## config.mk

```make
export PLATFORM = asap7
export DESIGN_NAME = fir4_input_packer_flat
export DESIGN_NICKNAME = d
export VERILOG_FILES = /design/src/rtl/fir4_input_packer_if.sv /design/src/rtl/fir4_input_packer.sv /design/src/flat_wrapper.sv
export SDC_FILE = /design/constraint.sdc
export NUM_CORES = 1
export LEC_CHECK = 0
export ABC_AREA = 1
export BUFFER_PORTS_ARGS = -buffer_cell BUFx2_ASAP7_75t_R
export CORE_UTILIZATION = 40
export CORNER = TC
export CTS_BUF_LIST = BUFx4_ASAP7_75t_R BUFx8_ASAP7_75t_R BUFx16f_ASAP7_75t_R
export DETAILED_ROUTE_END_ITERATION = 8
export PLACE_DENSITY = 0.64
export REMOVE_ABC_BUFFERS = 1
export SETUP_SLACK_MARGIN = 15.0
export SYNTH_ARGS = -nofsm -noshare
export SYNTH_HDL_FRONTEND = slang
export SYNTH_SLANG_ARGS = --single-unit
```

## constraint.sdc

```tcl
# times in ps, capacitances in fF
create_clock -name clk -period 530 [get_ports clk]
set_clock_uncertainty 5 [all_clocks]
set_input_delay 26.5 -clock clk [delete_from_list [all_inputs] [get_ports clk]]
set_output_delay 26.5 -clock clk [all_outputs]
set_load 5 [all_outputs]
```

## src/rtl/fir4_input_packer_if.sv

```systemverilog
// ----------------------------------------------------------------------------
// fir4_input_packer_if
// Bundles the serial sample stream, the flush handshake and the 4-lane block
// output of the 4-parallel FIR input packer.
//   master : the packer side. It takes in samples, flush and blk_ready, and
//            drives s_ready, flush_ack and the block outputs.
//   slave  : the environment side. It drives samples and flush, and consumes
//            blocks.
// Signals:
//   s_data/s_valid/s_ready    serial signed sample stream (valid/ready)
//   flush/flush_ack           level request / one-cycle acknowledge
//   x4k..x4k_3                block lanes (x4k is the oldest sample)
//   blk_valid/blk_ready       block handshake
//   blk_fill                  number of real lanes in the block (1..4)
//   blk_cnt                   emitted-block counter (wraps)
// ----------------------------------------------------------------------------
interface fir4_input_packer_if #(
    parameter int DW = 16,
    parameter int CW = 16
);
    logic signed [DW-1:0] s_data;
    logic                 s_valid;
    logic                 s_ready;
    logic                 flush;
    logic                 flush_ack;
    logic signed [DW-1:0] x4k;
    logic signed [DW-1:0] x4k_1;
    logic signed [DW-1:0] x4k_2;
    logic signed [DW-1:0] x4k_3;
    logic                 blk_valid;
    logic                 blk_ready;
    logic [2:0]           blk_fill;
    logic [CW-1:0]        blk_cnt;

    modport master (
        input  s_data, s_valid, flush, blk_ready,
        output s_ready, flush_ack, x4k, x4k_1, x4k_2, x4k_3,
               blk_valid, blk_fill, blk_cnt
    );

    modport slave (
        output s_data, s_valid, flush, blk_ready,
        input  s_ready, flush_ack, x4k, x4k_1, x4k_2, x4k_3,
               blk_valid, blk_fill, blk_cnt
    );
endinterface

```

## src/rtl/fir4_input_packer.sv

```systemverilog
// ----------------------------------------------------------------------------
// fir4_input_packer
// Packs a serial signed sample stream into blocks of four consecutive samples
// for a 4-parallel FIR. The block is double-buffered: a0..a2 hold the block
// being assembled while the output registers hold the previous block.
// A flush closes a partial block and zero-pads the lanes that were not filled.
// Ports:
//   clk    system clock, rising edge
//   rst_n  asynchronous reset, ACTIVE-HIGH despite its name (reset while 1)
//   bus    fir4_input_packer_if.master carrying the sample stream, the flush
//          handshake and the block outputs
// ----------------------------------------------------------------------------
module fir4_input_packer #(
    parameter int DW = 16,
    parameter int CW = 16
) (
    input  logic                   clk,
    input  logic                   rst_n,
    fir4_input_packer_if.master    bus
);
    // The state is the number of samples already held in a0..a2.
    typedef enum logic [1:0] {FILL0, FILL1, FILL2, FILL3} fill_state_e;

    fill_state_e          state, state_nxt;
    logic signed [DW-1:0] a      [3];
    logic signed [DW-1:0] a_nxt  [3];
    logic signed [DW-1:0] lane     [4];
    logic signed [DW-1:0] lane_nxt [4];
    logic signed [DW-1:0] merged   [4];
    logic                 valid_q, valid_nxt;
    logic [2:0]           fill_q, fill_nxt;
    logic [CW-1:0]        cnt_q, cnt_nxt;
    logic                 ack_q, ack_nxt;

    logic                 slot_free;
    logic                 accept;
    logic                 full_load;
    logic                 flush_load;
    logic [2:0]           cnt_post;

    // s_ready depends combinationally on blk_ready. It stalls only when the
    // fourth sample would need an output slot that is still occupied.
    assign slot_free   = !valid_q || bus.blk_ready;
    assign bus.s_ready = !(state == FILL3 && !slot_free);
    assign accept      = bus.s_valid && bus.s_ready;

    always_comb begin
        // NOTE: every variable gets a default first, so no path leaves one
        // unassigned and no latch is inferred.
        state_nxt = state;
        a_nxt     = a;
        lane_nxt  = lane;
        valid_nxt = valid_q;
        fill_nxt  = fill_q;
        cnt_nxt   = cnt_q;
        ack_nxt   = 1'b0;

        // Number of samples held after this cycle's accept (4 = full block).
        cnt_post   = {1'b0, state} + {2'b0, accept};
        full_load  = accept && (state == FILL3);
        flush_load = bus.flush && !full_load && (cnt_post != 3'd0) && slot_free;

        // Post-accept view of the block: held samples, then the incoming
        // sample, then zero padding.
        merged[0] = (state != FILL0) ? a[0] : (accept ? bus.s_data : '0);
        merged[1] = (state == FILL2 || state == FILL3) ? a[1] :
                    ((state == FILL1 && accept) ? bus.s_data : '0);
        merged[2] = (state == FILL3) ? a[2] :
                    ((state == FILL2 && accept) ? bus.s_data : '0);
        merged[3] = (state == FILL3 && accept) ? bus.s_data : '0;

        if (accept && !full_load) begin
            case (state)
                FILL0:   a_nxt[0] = bus.s_data;
                FILL1:   a_nxt[1] = bus.s_data;
                default: a_nxt[2] = bus.s_data;
            endcase
            state_nxt = fill_state_e'(state + 2'd1);
        end

        if (full_load || flush_load) begin
            // A new load takes priority over a consume, so back-to-back
            // blocks leave blk_valid high with no bubble.
            lane_nxt  = merged;
            fill_nxt  = full_load ? 3'd4 : cnt_post;
            valid_nxt = 1'b1;
            cnt_nxt   = cnt_q + CW'(1);
            state_nxt = FILL0;
        end else if (valid_q && bus.blk_ready) begin
            valid_nxt = 1'b0;
        end

        // A flush with nothing to close is acknowledged at once. A flush
        // with data waits for a free output slot.
        ack_nxt = bus.flush && (full_load || flush_load || cnt_post == 3'd0);
    end

    always_ff @(posedge clk or posedge rst_n) begin
        if (rst_n) begin
            state   <= FILL0;
            // NOTE: the assembly registers are reset as well, so a partial
            // block is discarded and the zero-padded lanes never carry stale
            // data from before reset.
            for (int i = 0; i < 3; i++) a[i] <= '0;
            for (int i = 0; i < 4; i++) lane[i] <= '0;
            valid_q <= 1'b0;
            fill_q  <= 3'd0;
            cnt_q   <= '0;
            ack_q   <= 1'b0;
        end else begin
            // NOTE: state is updated with non-blocking assignments only.
            // Every register then samples its pre-edge value.
            state   <= state_nxt;
            a       <= a_nxt;
            lane    <= lane_nxt;
            valid_q <= valid_nxt;
            fill_q  <= fill_nxt;
            cnt_q   <= cnt_nxt;
            ack_q   <= ack_nxt;
        end
    end

    assign bus.x4k       = lane[0];
    assign bus.x4k_1     = lane[1];
    assign bus.x4k_2     = lane[2];
    assign bus.x4k_3     = lane[3];
    assign bus.blk_valid = valid_q;
    assign bus.blk_fill  = fill_q;
    assign bus.blk_cnt   = cnt_q;
    assign bus.flush_ack = ack_q;
endmodule
```

## src/flat_wrapper.sv

```systemverilog
// flat-port wrapper written by rule: the top's interface ports become plain ports
module fir4_input_packer_flat 
#(
    parameter int DW = 16,
    parameter int CW = 16
)
  (clk, rst_n, bus_s_data, bus_s_valid, bus_flush, bus_blk_ready, bus_s_ready, bus_flush_ack, bus_x4k, bus_x4k_1, bus_x4k_2, bus_x4k_3, bus_blk_valid, bus_blk_fill, bus_blk_cnt);
  fir4_input_packer_if #(.DW(DW), .CW(CW)) bus_i ();
  input  logic clk;
  input  logic rst_n;
  input wire logic [$bits(bus_i.s_data)-1:0] bus_s_data;
  input wire logic [$bits(bus_i.s_valid)-1:0] bus_s_valid;
  input wire logic [$bits(bus_i.flush)-1:0] bus_flush;
  input wire logic [$bits(bus_i.blk_ready)-1:0] bus_blk_ready;
  output wire logic [$bits(bus_i.s_ready)-1:0] bus_s_ready;
  output wire logic [$bits(bus_i.flush_ack)-1:0] bus_flush_ack;
  output wire logic [$bits(bus_i.x4k)-1:0] bus_x4k;
  output wire logic [$bits(bus_i.x4k_1)-1:0] bus_x4k_1;
  output wire logic [$bits(bus_i.x4k_2)-1:0] bus_x4k_2;
  output wire logic [$bits(bus_i.x4k_3)-1:0] bus_x4k_3;
  output wire logic [$bits(bus_i.blk_valid)-1:0] bus_blk_valid;
  output wire logic [$bits(bus_i.blk_fill)-1:0] bus_blk_fill;
  output wire logic [$bits(bus_i.blk_cnt)-1:0] bus_blk_cnt;
  assign bus_i.s_data = bus_s_data;
  assign bus_i.s_valid = bus_s_valid;
  assign bus_i.flush = bus_flush;
  assign bus_i.blk_ready = bus_blk_ready;
  assign bus_s_ready = bus_i.s_ready;
  assign bus_flush_ack = bus_i.flush_ack;
  assign bus_x4k = bus_i.x4k;
  assign bus_x4k_1 = bus_i.x4k_1;
  assign bus_x4k_2 = bus_i.x4k_2;
  assign bus_x4k_3 = bus_i.x4k_3;
  assign bus_blk_valid = bus_i.blk_valid;
  assign bus_blk_fill = bus_i.blk_fill;
  assign bus_blk_cnt = bus_i.blk_cnt;
  fir4_input_packer #(.DW(DW), .CW(CW)) u_core (.clk(clk), .rst_n(rst_n), .bus(bus_i));
endmodule
```

## asap7_excerpts/config.mk

```make
# Excerpt of asap7/config.mk
# A value set with ?= is a default, which the design's own settings replace.
export DONT_USE_CELLS          = *x1p*_ASAP7* *xp*_ASAP7*
export DONT_USE_CELLS          += SDF* ICG*
export PLACE_DENSITY ?= 0.60
export MIN_ROUTING_LAYER       ?= M2
export MIN_CLK_ROUTING_LAYER   ?= M4
export MAX_ROUTING_LAYER       ?= M7
```

## asap7_excerpts/tech.lef

```lef
# Excerpt of asap7/lef/asap7_tech_1x_201209.lef
LAYER M1
  TYPE ROUTING ;
  DIRECTION VERTICAL ;
  PITCH 0.036 ;
  WIDTH 0.018 ;
END M1
LAYER M2
  TYPE ROUTING ;
  DIRECTION HORIZONTAL ;
  WIDTH 0.018 ;
  PITCH 0.045 0.036 ;
END M2
LAYER M3
  TYPE ROUTING ;
  DIRECTION VERTICAL ;
  PITCH 0.036 ;
  WIDTH 0.018 ;
END M3
LAYER M4
  TYPE ROUTING ;
  DIRECTION HORIZONTAL ;
  PITCH 0.048 ;
  WIDTH 0.024 ;
END M4
LAYER M5
  TYPE ROUTING ;
  DIRECTION VERTICAL ;
  PITCH 0.048 ;
  WIDTH 0.024 ;
END M5
LAYER M6
  TYPE ROUTING ;
  DIRECTION HORIZONTAL ;
  PITCH 0.064 ;
  WIDTH 0.032 ;
END M6
LAYER M7
  TYPE ROUTING ;
  DIRECTION VERTICAL ;
  PITCH 0.064 ;
  WIDTH 0.032 ;
  TYPE ROUTING ;
  DIRECTION VERTICAL ;
END M7
# Excerpt of asap7/lef/asap7sc7p5t_28_R_1x_220121a.lef
SITE asap7sc7p5t
  CLASS CORE ;
  SIZE 0.054 BY 0.270 ;
END asap7sc7p5t
```

## asap7_excerpts/setRC.tcl

```tcl
# Excerpt of asap7/setRC.tcl
# kohm/um and fF/um, for estimates until the routed wires are extracted.
set_layer_rc -layer M2 -resistance 4.62311E-02 -capacitance 1.84542E-01
set_layer_rc -layer M3 -resistance 3.63251E-02 -capacitance 1.53955E-01
set_layer_rc -layer M4 -resistance 2.03083E-02 -capacitance 1.89434E-01
set_layer_rc -layer M5 -resistance 1.93005E-02 -capacitance 1.71593E-01
set_layer_rc -layer M6 -resistance 1.18619E-02 -capacitance 1.76146E-01
set_layer_rc -layer M7 -resistance 1.25311E-02 -capacitance 1.47030E-01
set_wire_rc -signal -resistance 3.23151E-02 -capacitance 1.73323E-01
set_wire_rc -clock -resistance 5.13971E-02 -capacitance 1.44549E-01
```

## asap7_excerpts/cells.lib

```liberty
/* Parts of the Liberty data used for synthesis and timing (excerpt, values as in the source).
   Cells: for some kinds of gate, the type with the most instances after synthesis of run 1. It also
   covers part of the worst setup path after synthesis of run 1. Delay tables are given for some
   arcs of that path. The other tables are samples, cut to their first index points. All files have
   the units and conditions of the first. Everything else is left out. */
/* asap7/lib/NLDM/asap7sc7p5t_AO_RVT_TT_nldm_211120.lib.gz */
library (asap7sc7p5t_AO_RVT_TT_nldm_211120) {
  delay_model : table_lookup;
  capacitive_load_unit (1,ff);
  leakage_power_unit : "1pW";
  time_unit : "1ps";
  voltage_unit : "1V";
  nom_temperature : 25;
  nom_voltage : 0.7;
  operating_conditions (PVT_0P7V_25C) {
    process : 1;
    temperature : 25;
    voltage : 0.7;
  }
  cell (AO21x1_ASAP7_75t_R) {
    area : 0.08748;
    leakage_power () {
      value : 121.333;
    }
    pin (Y) {
      direction : output;
      function : "(A1 * A2) + (B)";
      max_capacitance : 46.08;
    }
    pin (A1) {
      direction : input;
      capacitance : 0.556025;
    }
    pin (A2) {
      direction : input;
      capacitance : 0.57002;
    }
    pin (B) {
      direction : input;
      capacitance : 0.570737;
    }
  }
}
/* asap7/lib/NLDM/asap7sc7p5t_INVBUF_RVT_TT_nldm_220122.lib.gz */
library (asap7sc7p5t_INVBUF_RVT_TT_nldm_211120) {
  lu_table_template (delay_template_7x7_x1) {
    variable_1 : input_net_transition;
    variable_2 : total_output_net_capacitance;
  }
  cell (BUFx6f_ASAP7_75t_R) {
    area : 0.1458;
    pin (Y) {
      direction : output;
      function : "A";
      max_capacitance : 184.32;
      timing () {
        related_pin : "A";
        timing_sense : positive_unate;
        timing_type : combinational;
        cell_rise (delay_template_7x7_x1) {
          index_1 ("5, 10, 20, 40, 80, 160, 320");
          index_2 ("2.88, 5.76, 11.52, 23.04, 46.08, 92.16, 184.32");
          values ( \
            "14.6889, 17.1104, 21.3629, 29.3102, 44.8283, 75.684, 137.297", \
            "16.4199, 18.8364, 23.095, 31.0416, 46.5694, 77.4367, 139.047", \
            "19.7255, 22.1322, 26.3731, 34.3126, 49.7557, 80.5637, 142.182", \
            "24.7103, 27.1907, 31.4782, 39.4574, 54.9336, 85.8037, 147.427", \
            "31.5073, 34.1041, 38.4662, 46.4557, 61.9693, 92.7839, 154.335", \
            "40.4254, 43.3018, 47.886, 55.9021, 71.342, 102.21, 164.215", \
            "51.7087, 55.0676, 60.1395, 68.4044, 83.7605, 114.497, 176.085" \
          );
        }
      }
    }
    pin (A) {
      direction : input;
      capacitance : 1.20287;
    }
  }
  cell (INVx1_ASAP7_75t_R) {
    area : 0.04374;
    leakage_power () {
      value : 51.1588;
    }
    pin (Y) {
      direction : output;
      function : "!A";
      max_capacitance : 46.08;
    }
    pin (A) {
      direction : input;
      capacitance : 0.619928;
    }
  }
}
/* asap7/lib/NLDM/asap7sc7p5t_SEQ_RVT_TT_nldm_220123.lib */
library (asap7sc7p5t_SEQ_RVT_TT_nldm_220123) {
  power_lut_template (passive_power_template_7x1) {
    variable_1 : input_transition_time;
  }
  cell (DFFASRHQNx1_ASAP7_75t_R) {
    area : 0.37908;
    leakage_power () {
      value : 288.555;
    }
    pin (QN) {
      direction : output;
      function : "IQN";
      max_capacitance : 46.08;
    }
    pin (CLK) {
      direction : input;
      capacitance : 0.462899;
      internal_power () {
        when : "(!D * !RESETN * !SETN * !QN)";
        rise_power (passive_power_template_7x1) {
          index_1 ("5, 10");
          values ( \
            "0.267014, 0.264108" \
          );
        }
      }
    }
    pin (D) {
      direction : input;
      capacitance : 0.561679;
    }
    pin (RESETN) {
      direction : input;
      capacitance : 0.73979;
    }
    pin (SETN) {
      direction : input;
      capacitance : 1.07945;
    }
    ff (IQN,IQNN) {
      clear : "!SETN";
      clocked_on : "CLK";
      next_state : "!D";
      preset : "!RESETN";
    }
  }
}
/* asap7/lib/NLDM/asap7sc7p5t_SIMPLE_RVT_TT_nldm_211120.lib.gz */
library (asap7sc7p5t_SIMPLE_RVT_TT_nldm_211120) {
  lu_table_template (delay_template_7x7_x1) {
    variable_1 : input_net_transition;
    variable_2 : total_output_net_capacitance;
  }
  cell (AND2x2_ASAP7_75t_R) {
    area : 0.08748;
    leakage_power () {
      value : 149.786;
    }
    pin (Y) {
      direction : output;
      function : "(A * B)";
      max_capacitance : 92.16;
    }
    pin (A) {
      direction : input;
      capacitance : 0.483326;
    }
    pin (B) {
      direction : input;
      capacitance : 0.526322;
    }
  }
  cell (NAND2x2_ASAP7_75t_R) {
    area : 0.1458;
    pin (Y) {
      direction : output;
      function : "(!A) + (!B)";
      max_capacitance : 92.16;
      timing () {
        related_pin : "B";
        timing_sense : negative_unate;
        timing_type : combinational;
        cell_fall (delay_template_7x7_x1) {
          index_1 ("5, 10, 20, 40, 80, 160, 320");
          index_2 ("1.44, 2.88, 5.76, 11.52, 23.04, 46.08, 92.16");
          values ( \
            "6.6907, 8.81824, 12.998, 21.2762, 37.8452, 70.8431, 136.907", \
            "8.28015, 10.4692, 14.6821, 22.9604, 39.4887, 72.4821, 138.552", \
            "10.3667, 13.2746, 17.8812, 26.0806, 42.7069, 75.7396, 141.691", \
            "13.0418, 17.0663, 23.338, 32.9277, 49.4609, 82.2981, 148.243", \
            "16.1875, 21.5632, 30.1308, 43.3229, 62.8955, 95.7651, 161.889", \
            "19.5109, 26.8865, 38.7054, 56.6255, 83.0097, 122.877, 189.065", \
            "21.7025, 32.0302, 47.9906, 72.6383, 109.152, 162.403, 242.43" \
          );
        }
      }
    }
    pin (A) {
      direction : input;
      capacitance : 1.92205;
    }
    pin (B) {
      direction : input;
      capacitance : 2.03952;
    }
  }
  cell (NOR2x1_ASAP7_75t_R) {
    area : 0.08748;
    leakage_power () {
      value : 82.0628;
    }
    pin (Y) {
      direction : output;
      function : "(!A * !B)";
      max_capacitance : 46.08;
    }
    pin (A) {
      direction : input;
      capacitance : 1.00136;
    }
    pin (B) {
      direction : input;
      capacitance : 1.01718;
    }
  }
}
```

# Yosys cells after proc, flatten, opt, wreduce, memory -nomap -nowiden
# Cells that the tools add are included.
[totals] wordCells=60 output_inout_bits=86 ff_bits=135
[classes] n_eq_ne=3 n_bitwise=1 reduce_logical=29 n_mux=12 n_addsub=3
[op_table] cell="$mux W16" n=7
[op_table] cell="$add A16 B1 Y16 const B" n=1
[op_table] cell="$logic_and A1 B1 Y1" n=11
[op_table] cell="$reduce_and A2 Y1" n=3
[op_table] cell="$reduce_bool A2 Y1" n=3
[op_table] cell="$eq A2 B2 Y1 const B" n=2
[op_table] cell="$logic_not A1 Y1" n=4
[op_table] cell="$logic_or A1 B1 Y1" n=4
[op_table] cell="$mux W2" n=2
[op_table] cell="$add A2 B1 Y3" n=1
[op_table] cell="$logic_not A3 Y1" n=1
[op_table] cell="$mux W3" n=1
[op_table] cell="$reduce_bool A3 Y1" n=1
[op_table] cell="$add A2 B1 Y2 const B" n=1
[op_table] cell="$eq A2 B1 Y1 const B" n=1
[op_table] cell="$logic_not A2 Y1" n=1
[op_table] cell="$mux W1" n=2
[op_table] cell="$reduce_or A2 Y1" n=1
[op_table] cell="$not A1 Y1" n=1

# Logic depth before layout (Yosys ltp)
# Gate-level depths: netlist of run 1.
[depth] ltp_word=14 ltp_mapped=8

# Worst setup path before layout of run 1
# Ideal clock, no wire load.
[synth_path] kind="register -> register" start="register u_core.state[1]" end="register u_core.cnt_q[8] (netlist: u_core.bus.blk_cnt[8])" required_time_ps=501.5 arrival_time_ps=249.3 setup_ps=23.5 path_stages_with_launch=9 period_less_slack_ps=277.8 n_path_buf=1 slack_ps=252.2 path_cell_list="DFFASRHQNx1 -> AND2x2 -> NAND2x2 -> NAND2x2 -> NAND2x2 -> BUFx6f -> AND3x1 -> INVx1 -> AOI21x1"
[synth_via] elab_chain_len=10 elab_cells_between_ends=12 classes_between="add/sub (1); eq/ne (1); reduce/logical (10)"
[synth_rtl] element="from (decl)" line="fir4_input_packer.sv:24" source="fill_state_e state, state_nxt;"
[synth_rtl] element="from (signal assigned)" line="fir4_input_packer.sv:113" source="state <= state_nxt;"
[synth_rtl] element="parallel branches: the longest is 9 deep, another holds $add A2 B1 Y3"
[synth_rtl] element="$logic_or A1 B1 Y1 (*)" line="fir4_input_packer.sv:81" source="if (full_load || flush_load) begin"
[synth_rtl] element="to (signal assigned)" line="fir4_input_packer.sv:118" source="cnt_q <= cnt_nxt;"
[synth_rtl] element="to (decl)" line="fir4_input_packer.sv:32" source="logic [CW-1:0] cnt_q, cnt_nxt;"
# Every way passes the cells marked *.
# A chain may end at the register's enable or synchronous reset.

# Worst setup path in the final report of run 1
[layout_path] start="register u_core.state[1]" end="register u_core.cnt_q[6] (netlist: u_core.bus.blk_cnt[6])"
# The elaborated chain is that of the path after synthesis.

# Use of the excerpt's cells after synthesis of run 1
[synth_cell_usage] cell_type="INVx1" n=146 total_area_um2=6.386
[synth_cell_usage] cell_type="DFFASRHQNx1" n=135 total_area_um2=51.176
[synth_cell_usage] cell_type="AO21x1" n=105 total_area_um2=9.185
[synth_cell_usage] cell_type="NOR2x1" n=47 total_area_um2=4.112
[synth_cell_usage] cell_type="AND2x2" n=35 total_area_um2=3.062
[synth_cell_usage] cell_type="NAND2x2" n=3 total_area_um2=0.437
[synth_cell_usage] cell_type="BUFx6f" n=1 total_area_um2=0.146
[synth_cell_usage] cell_type="other types (17)" n=155 total_area_um2=17.350
[synth_cell_usage] cell_type="total" n=627 total_area_um2=91.854

# Slew, load and delay along the worst setup path after synthesis of run 1
# Ideal clock, no wire load.
[synth_launch] kind="register -> register" launch_clk_at_ps=0.0
[synth_arcs] cell_type="DFFASRHQNx1" pins="CLK to QN" edges="rise to fall" input_transition_ps=0.0 load_cap_fF=4.15 cell_delay_ps=71.4
[synth_arcs] cell_type="AND2x2" pins="A to Y" edges="fall to fall" input_transition_ps=46.2 load_cap_fF=3.64 cell_delay_ps=38.3
[synth_arcs] cell_type="NAND2x2" pins="B to Y" edges="fall to rise" input_transition_ps=18.0 load_cap_fF=3.76 cell_delay_ps=18.0
[synth_arcs] cell_type="NAND2x2" pins="B to Y" edges="rise to fall" input_transition_ps=24.5 load_cap_fF=3.08 cell_delay_ps=14.5
[synth_arcs] cell_type="NAND2x2" pins="B to Y" edges="fall to rise" input_transition_ps=16.9 load_cap_fF=6.97 cell_delay_ps=24.1
[synth_arcs] cell_type="BUFx6f" pins="A to Y" edges="rise to rise" input_transition_ps=39.7 load_cap_fF=8.76 cell_delay_ps=29.4
[synth_arcs] cell_type="AND3x1" pins="A to Y" edges="rise to rise" input_transition_ps=17.9 load_cap_fF=1.75 cell_delay_ps=30.6
[synth_arcs] cell_type="INVx1" pins="A to Y" edges="rise to fall" input_transition_ps=21.7 load_cap_fF=0.96 cell_delay_ps=11.5
[synth_arcs] cell_type="AOI21x1" pins="A2 to Y" edges="fall to rise" input_transition_ps=12.1 load_cap_fF=0.56 cell_delay_ps=11.5
[synth_capture] arrival_time_ps=249.3 required_time_ps=501.5 slack_ps=252.2

==> results.json, run 1 <==
{
  "startpoint_type": "register",
  "finalCriticalPeriod_ps": 401.1,
  "cts_tree": "done",
  "wl_m4_um": 164,
  "fin_crit_sh_pct": 75.69,
  "m2Wirelength_um": 786,
  "final_hold_viol_count": 0,
  "cts_setup_buffers": 0,
  "final_cell_mix": "189 x BUFx2, 145 x INVx1, 135 x DFFASRHQNx1, 135 x TIEHIx1, 105 x AO21x1",
  "setup_viol": 0,
  "max_freq_mhz": 2493,
  "drc": 0,
  "cts_buffers": 17,
  "final.fill_count": 1216,
  "use_m2_pct": 19.74,
  "grt_util_m3_pct": 15.34,
  "grt_pass1_vias": 6085,
  "grt_overflow": 0,
  "syn-instance-count": 627,
  "wl_per_cell_um": 1.800,
  "final_cells": 1066,
  "worstPathCellList": "NOR2x2 -> NAND3x1 -> NAND2x2 -> BUFx6f -> AND2x2 -> XOR2x2",
  "path_clk_slew_ps": 14,
  "cts_max_path_buffers": 2,
  "design_power_total_mw": 1.499,
  "fp.dieArea_um2": 294.2,
  "tightest_slew_ps": 201.9,
  "p_per_area_nw_per_um2": 12540,
  "crit_path_top_delay_cell": "DFFASRHQNx1",
  "ys_types": 24,
  "gr-max-usage-layer": "M2",
  "drive_gt1_share_pct": 30.86,
  "grt_pass1_wl_mm": 3.066,
  "grt_start_max_net_pins": 100,
  "dp.cells": 951,
  "multi_input_area_um2": 31.87,
  "root_buffer": "BUFx4",
  "fin_nets": 964,
  "num_io_pins": 107,
  "die_w_um": 17.15,
  "relSlewSlack_pct": 36.92,
  "crit_type": "reg -> reg",
  "core_area_um2": 224.5,
  "cts.sinks": 135,
  "final_common_cell": "BUFx2",
  "drtPass1Iterations": 3,
  "rsz0062_at_grt": "false",
  "synth-seq-area-share_pct": 55.71,
  "synth-main-ff-cell": "DFFASRHQNx1",
  "insertion_delay_ps": 107,
  "rows": 55,
  "syn_avg_cell_area_um2": 0.1465,
  "crit_path_end_kind": "register",
  "htree_num_levels": 4,
  "routabilityCongestion": 0.5382,
  "viasPerCell": 6.132,
  "crit_fanout": 99,
  "io_buffers": 106,
  "start_util_pct": 40.91,
  "seq_area_um2": 51.18,
  "antenna_cells": 0,
  "status": "complete, no violations",
  "syn_area_um2": 91.85,
  "slowest_delay_ps": 75,
  "wl_mm": 1.919,
  "detail-route-antenna-nets": 0,
  "power.leakage_nw": 85.93,
  "area_growth_pct": 30.13,
  "grt_usage_pct": 8.043,
  "critPathRequiredTime_ps": 610,
  "hold_path_class": "in -> async",
  "use_m4_pct": 2.413,
  "synth-async-reset-ratio_pct": 100.0,
  "post-dp-hpwl_mm": 1.231,
  "peakVddDrop_v": 0.003823,
  "crit_arrival_ps": 481,
  "drt-initial-drc-count": 184,
  "yosys_warnings": 1,
  "via_count": 6537,
  "die_h_um": 17.15,
  "dr_wl_m3_um": 910,
  "drv_slew": 0,
  "yosys_register_bits": 135,
  "drv_cap": 0
}
-- power breakdown --
| part | switching (mW) | internal, mW | total (mW) |
|---|---|---|---|
| sequential | 0.0745 | 0.441 | 0.516 |
| combinational | 0.364 | 0.237 | 0.601 |
| clock | 0.132 | 0.250 | 0.382 |
| total | 0.571 | 0.929 | 1.50 |
-- cell families after synthesis --
logic type | synth area share [%]
simple gates | 13.24
compound gates | 19.37
other cells | 0.04762
buf+inv | 9.540
flops | 55.71
xor+xnor | 2.095
-- cell usage after synthesis, drive strengths merged (3+ instances only) --
cell type | count | area (um^2)
AND2 | 36 | 3.208
AND3 | 23 | 2.012
AO21 | 105 | 9.185
AO22 | 19 | 2.493
AOI21 | 5 | 0.5832
AOI22 | 14 | 2.041
BUF | 29 | 2.318
DFFASRHQN | 135 | 51.18
INV | 147 | 6.444
NAND2 | 11 | 1.137
NAND3 | 6 | 0.9623
NOR2 | 48 | 4.257
NOR3 | 3 | 0.4811
OA21 | 17 | 1.735
OAI21 | 15 | 1.750
XOR2 | 12 | 1.925
-- path summary, 6_finish.rpt --
kind	start	to	slack, ps	cells after the start
setup / recovery	u_core.state[1]	u_core.bus.blk_cnt[6]	129	6
hold / removal	rst_n	u_core.bus.x4k_2[14]	6	6
setup reg to reg	u_core.state[1]	u_core.bus.blk_cnt[6]	129	6
hold reg to reg	u_core.a[33]	u_core.a[33]	51	1
max in group asynchronous	rst_n	u_core.bus.x4k_1[13]	400	7
min in group clk	bus_s_valid	u_core.a[41]	6	5
-- critical path: cells and delay by family (launching register included) --
| kind | cells | cell delay [ps] |
|---|---|---|
| buffers and inverters | 1 | 52 |
| xor gates and xnor gates | 1 | 34 |
| and+or+nand+nor | 4 | 168 |
| DFF | 1 | 75 |
-- repair_timing --
action,4_1_cts,5_1_grt
hold buffers,82,1
resized for setup,0,0
hold endpoints to repair,199,12
-- state kept, by name, summed over array words and instances (netlist names) --
signal,count
u_core.a,48
u_core.bus.blk_cnt,16
u_core.bus.blk_fill,3
u_core.bus.blk_valid,1
u_core.bus.flush_ack,1
u_core.bus.x4k,16
u_core.bus.x4k_1,16
u_core.bus.x4k_2,16
u_core.bus.x4k_3,16
u_core.state,2
-- routing by layer --
layer  share of wire (%)  vias to the layer above
M1                     -                     2454
M2                    41                     3635
M3                    47                      373
M4                   8.5                       75
M5                   3.0                        0
M6                     0                        0
M7                     0                        -
-- cell type report --
class	count	area share, %
Clock inverter	9	0.4879
Sequential cell	135	42.82
Tie cell	135	4.940
Clock buffer	23	5.135
Inverter	147	5.428
Timing Repair Buffer	192	11.84
Tap cell	110	2.684
Multi-Input combinational cell	315	26.67
-- metrics by stage --
stage | worst slack [ps] | utilization, % | setup TNS, ps | cell area (um^2) | hold slack (ps)
floorplan | -30.30 | - | -808.4 | 95.40 | 24.43
global placement | 149.5 | 47.55 | 0 | 106.8 | 44.48
detailed placement | 142.9 | 47.55 | 0 | 106.8 | 44.12
CTS | 135.7 | 53.20 | 0 | 119.5 | 3.428
global route | 114.0 | 53.23 | 0 | 119.5 | 6.646
finish | 128.9 | 53.23 | 0 | 119.5 | 5.641
Power figures use the tool's default switching activity.
==> run 2: changes to the inputs <==
- clock period: 530 -> 395 ps (I/O delays scaled with it)
==> run 2 against run 1 <==
Compared with the run above: fmax increased by 17%; sequential power up 34%; sequential share of layout area down 0.36 points; setup slack worse by 78 ps; combinational power is 35% higher; final area up 0.85%; final cell count is 0.84% higher; routed wire length is 0.73% lower; flip-flop and latch count did not move; die area is the same; register-to-register slack worse by 78 ps; largest cell class unchanged; highest routed layer unchanged.
==> results.json, run 2 (synthesis gave the netlist of run 1 again) <==
{
  "start_util_pct": 40.91,
  "m2Wirelength_um": 772,
  "rsz0062_at_grt": "false",
  "dr_wl_m3_um": 899,
  "rr_worst_depth": 7,
  "status": "complete, no violations",
  "wl_mm": 1.905,
  "antenna_cells": 0,
  "via_count": 6498,
  "largest-register": "u_core.a",
  "viasPerCell": 6.045,
  "relSlewSlack_pct": 30.59,
  "worstPathCellList": "AND2x2 -> NAND2x2 -> NAND2x2 -> NAND2x2 -> BUFx10 -> AND3x1 -> XOR2x2",
  "fin_nets": 974,
  "detail-route-antenna-nets": 0,
  "fin_crit_sh_pct": 87.00,
  "cts.sinks": 135,
  "grt_usage_pct": 8.065,
  "dp.cells": 956,
  "die_w_um": 17.15,
  "hold_depth": 6,
  "final_hold_viol_count": 0,
  "final_cell_mix": "194 x BUFx2, 145 x INVx1, 135 x DFFASRHQNx1, 135 x TIEHIx1, 105 x AO21x1",
  "crit_fanout": 99,
  "largest_reg_flops": 48,
  "path_clk_slew_ps": 14,
  "grt_overflow": 0,
  "wl_per_cell_um": 1.772,
  "holdWs_ps": 5.784,
  "final_common_cell": "BUFx2",
  "drtPass1Iterations": 4,
  "drt-initial-drc-count": 180,
  "r2r-end": "u_core.bus.blk_cnt[4]",
  "hold_start": "bus_s_data[10]",
  "root_buffer": "BUFx4",
  "cts_max_path_buffers": 2,
  "power.leakage_nw": 87.48,
  "drc": 0,
  "die_h_um": 17.15,
  "p_per_area_nw_per_um2": 16780,
  "post_cts_resized": 0,
  "min_to": "u_core.bus.x4k_3[10]",
  "cts_hold_buf": 88,
  "fin_ws_ps": 51.34,
  "max_freq_mhz": 2910,
  "crit_type": "reg -> reg",
  "cts_tree": "done",
  "peakVddDrop_v": 0.005549,
  "slowest_delay_ps": 77,
  "crit_path_end_kind": "register",
  "tightest_slew_ps": 222.1,
  "insertion_delay_ps": 105,
  "routabilityCongestion": 0.5458,
  "num_io_pins": 107,
  "path_buf_inv": 1,
  "io_buffers": 106,
  "design_power_total_mw": 2.023,
  "drv_slew": 0,
  "finalCriticalPeriod_ps": 343.7,
  "final.fill_count": 1213,
  "final_cells": 1075,
  "post-dp-hpwl_mm": 1.255,
  "wl_m4_um": 168,
  "pre_cts_ws_ps": 65.55,
  "drv_cap": 0,
  "path_delay_family": "simple AND/OR/NAND/NOR gates",
  "grt_start_max_net_pins": 100,
  "htree_num_levels": 4,
  "fp.dieArea_um2": 294.2,
  "regToRegSetupSlack_ps": 51,
  "cts_buffers": 17,
  "setup_viol": 0,
  "cts_setup_buffers": 0,
  "rows": 55,
  "core_area_um2": 224.5,
  "crit_top_cell": "NAND2x2",
  "crit_arrival_ps": 423,
  "crit_path_top_delay_cell": "DFFASRHQNx1",
  "hold_path_class": "in -> reg",
  "grt_pass1_wl_mm": 3.074,
  "area_growth_pct": 31.24,
  "grt_pass1_vias": 6119,
  "drive_gt1_share_pct": 31.50,
  "startpoint_type": "register",
  "worstReg2RegStart": "u_core.state[1]",
  "critPathRequiredTime_ps": 474
}
## run 2: worst max path at each step
stage,slack (ps),end,startpoint,depth (start not counted)
4_1_cts,62,u_core.bus.blk_cnt[4],u_core.state[1],7
6_report,51,u_core.bus.blk_cnt[4],u_core.state[1],7
2_1_floorplan,-165,u_core.bus.blk_cnt[13],u_core.state[1],7
5_1_grt,44,u_core.bus.blk_cnt[4],u_core.state[0],7
3_3_place_gp,70,u_core.a[5],u_core.state[1],4
3_5_place_dp,66,u_core.bus.blk_cnt[8],u_core.state[1],8
## run 2: power breakdown
| part | switching (mW) | internal [mW] |
|---|---|---|
| clock | 0.179 | 0.338 |
| sequential | 0.0986 | 0.592 |
| combinational | 0.489 | 0.325 |
| total | 0.767 | 1.26 |
## run 2: area by class of cell
cell class / instances / area, um^2 / share of cell area [%]
Sequential cell: 135 / 51.18 / 42.45
Inverter: 147 / 6.488 / 5.382
Clock inverter: 8 / 0.5540 / 0.4596
Clock buffer: 23 / 6.211 / 5.152
Multi-Input combinational cell: 315 / 31.87 / 26.44
Tie cell: 135 / 5.905 / 4.898
Tap cell: 110 / 3.208 / 2.661
Timing Repair Buffer: 202 / 15.13 / 12.55
## run 2: worst register-to-register path: cells and delay by family, from the launching register on
family | cells | stage delay [ps]
XOR/XNOR | 1 | 25
buffers and inverters | 1 | 48
flip-flops | 1 | 77
AND/OR/NAND/NOR | 5 | 168
## run 2: per-layer routing
layer	share of wire [%]	up-vias	global-route usage, %
M7	0	-	0
M6	0	0	0
M2	41	3572	19.61
M4	8.8	76	2.164
M3	47	377	15.32
M5	3.4	0	2.700
M1	-	2473	-
## run 2: per-stage QoR
step | instance area (um^2) | TNS (ps) | utilization [%]
6_report | 120.5 | 0 | 53.69
5_1_grt | 120.5 | 0 | 53.69
4_1_cts | 120.5 | 0 | 53.69
3_5_place_dp | 107.4 | 0 | 47.82
3_3_place_gp | 107.4 | 0 | 47.82
2_1_floorplan | 95.40 | -7285 | -
==> run 3: changes to the inputs <==
- CORE_ASPECT_RATIO: not set -> 1.25
==> run 3 against run 2 <==
Compared with the run above: non-clock buffer count grew 9; sequential power hardly changed; final cell count up 2.0%; total power increased by 0.50%; first-iteration DRC count grew 1.1%; via count shrank 1.0%; combinational power increased by 0.6%; fmax increased by 3.3%; flip-flop and latch count did not move; die area grew 0.12%; clock power up 1%; final area up 0.91%; largest power group unchanged.
==> results.json, run 3 (synthesis gave the netlist of run 1 again) <==
{
  "cts_hold_buf": 95,
  "drv_slew": 0,
  "path_delay_family": "simple AND/OR/NAND/NOR gates",
  "cts_setup_buffers": 0,
  "crit_path_top_delay_cell": "DFFASRHQNx1",
  "rows": 62,
  "grt_pass1_vias": 6240,
  "wl_mm": 1.856,
  "final.fill_count": 1193,
  "drtPass1Iterations": 4,
  "relSlewSlack_pct": 37.18,
  "drv_cap": 0,
  "grt_start_max_net_pins": 99,
  "wl_m4_um": 138,
  "cts_tree": "done",
  "wl_per_cell_um": 1.693,
  "startpoint_type": "register",
  "crit_type": "reg -> reg",
  "crit_top_cell": "NAND2x2",
  "peakVddDrop_v": 0.005653,
  "rsz0062_at_grt": "false",
  "num_io_pins": 107,
  "largest-register": "u_core.a",
  "cts_buffers": 17,
  "final_hold_viol_count": 0,
  "hold_path_class": "in -> reg",
  "setup_viol": 0,
  "die_h_um": 18.94,
  "dr_wl_m3_um": 949,
  "htree_num_levels": 4,
  "max_freq_mhz": 3007,
  "cts.sinks": 135,
  "grt_util_m3_pct": 16.47,
  "core_area_um2": 226.0,
  "tightest_slew_ps": 201.0,
  "fin_crit_sh_pct": 84.19,
  "use_m4_pct": 2.282,
  "crit_fanout": 85,
  "largest_reg_flops": 48,
  "final_area_um2": 121.6,
  "routabilityCongestion": 0.5302,
  "grt_overflow": 0,
  "slowest_delay_ps": 77,
  "cts_max_path_buffers": 2,
  "gr-max-usage-layer": "M2",
  "viasPerCell": 5.867,
  "m2Wirelength_um": 702,
  "fin_nets": 983,
  "use_m2_pct": 18.18,
  "critPathRequiredTime_ps": 473,
  "setup_tns_ps": 0,
  "worstPathCellList": "AND2x2 -> NAND2x2 -> NAND2x2 -> NAND2x2 -> BUFx10 -> AND3x1 -> XOR2x2",
  "io_buffers": 106,
  "status": "complete, no violations",
  "drc": 0,
  "final_common_cell": "BUFx2",
  "insertion_delay_ps": 107,
  "start_util_pct": 40.65,
  "rr_worst_depth": 7,
  "drt-initial-drc-count": 182,
  "drive_gt1_share_pct": 32.00,
  "post_cts_resized": 0,
  "power.leakage_nw": 88.40,
  "path_clk_slew_ps": 14,
  "post-dp-hpwl_mm": 1.254,
  "detail-route-antenna-nets": 0,
  "antenna_cells": 0,
  "crit_path_end_kind": "register",
  "grt_usage_pct": 8.066,
  "area_growth_pct": 32.43,
  "die_w_um": 15.55,
  "finalCriticalPeriod_ps": 332.5,
  "post_dp_cell_area_um2": 107.9,
  "via_count": 6430,
  "path_buf_inv": 1,
  "crit_arrival_ps": 411,
  "root_buffer": "BUFx4",
  "grt_pass1_wl_mm": 3.072,
  "fp.dieArea_um2": 294.6,
  "hold_depth": 6,
  "worst-path-stages": 7,
  "final_cell_mix": "202 x BUFx2, 145 x INVx1, 135 x DFFASRHQNx1, 135 x TIEHIx1, 105 x AO21x1",
  "p_per_area_nw_per_um2": 16710
}
run 3: final cells by class:
type / count / area [um^2] / area share, %
Clock buffer: 26 / 6.590 / 5.418
Timing Repair Buffer: 211 / 15.80 / 12.99
Multi-Input combinational cell: 315 / 31.87 / 26.20
Clock inverter: 3 / 0.1895 / 0.1558
Sequential cell: 135 / 51.18 / 42.07
Tap cell: 124 / 3.616 / 2.973
Tie cell: 135 / 5.905 / 4.854
Inverter: 147 / 6.488 / 5.334
run 3: routing by layer:
metal	vias to the layer above	share of wire (%)
M1	2489	-
M2	3537	38
M3	323	51
M4	81	7.4
M5	0	3.4
M6	0	0
M7	-	0
run 3: worst reg2reg max path, stage delays in order (launching register included):
cell,delay [ps]
DFFASRHQNx1,77
AND2x2,38
NAND2x2,18
NAND2x2,15
NAND2x2,16
BUFx10,41
AND3x1,73
XOR2x2,25
run 3: where the power goes:
group | internal [mW] | switching [mW] | total, mW
combinational | 0.329 | 0.489 | 0.819
sequential | 0.592 | 0.0982 | 0.691
clock | 0.352 | 0.171 | 0.523
total | 1.27 | 0.759 | 2.03
run 3: per-stage QoR:
stage	utilization (%)	hold WS, ps	worst slack, ps	power, mW	cells
6_report	53.83	3.194	62.47	2.033	1096
5_1_grt	53.83	0.4268	45.50	2.106	1096
4_1_cts	53.79	1.797	64.94	2.043	1095
3_5_place_dp	47.73	39.08	72.08	1.489	971
3_3_place_gp	47.73	38.64	76.91	1.485	971
2_1_floorplan	-	17.68	-165.3	1.301	732
run 3: path summary, 6_finish.rpt:
kind | start | endpoint | slack (ps)
setup / recovery | u_core.state[1] | u_core.bus.blk_cnt[9] | 62
hold / removal | bus_s_data[0] | u_core.bus.x4k_3[0] | 3
setup reg to reg | u_core.state[1] | u_core.bus.blk_cnt[9] | 62
hold reg to reg | u_core.a[36] | u_core.a[36] | 51
max in group asynchronous | rst_n | u_core.a[34] | 300
min in group asynchronous | rst_n | u_core.bus.x4k_2[13] | 3
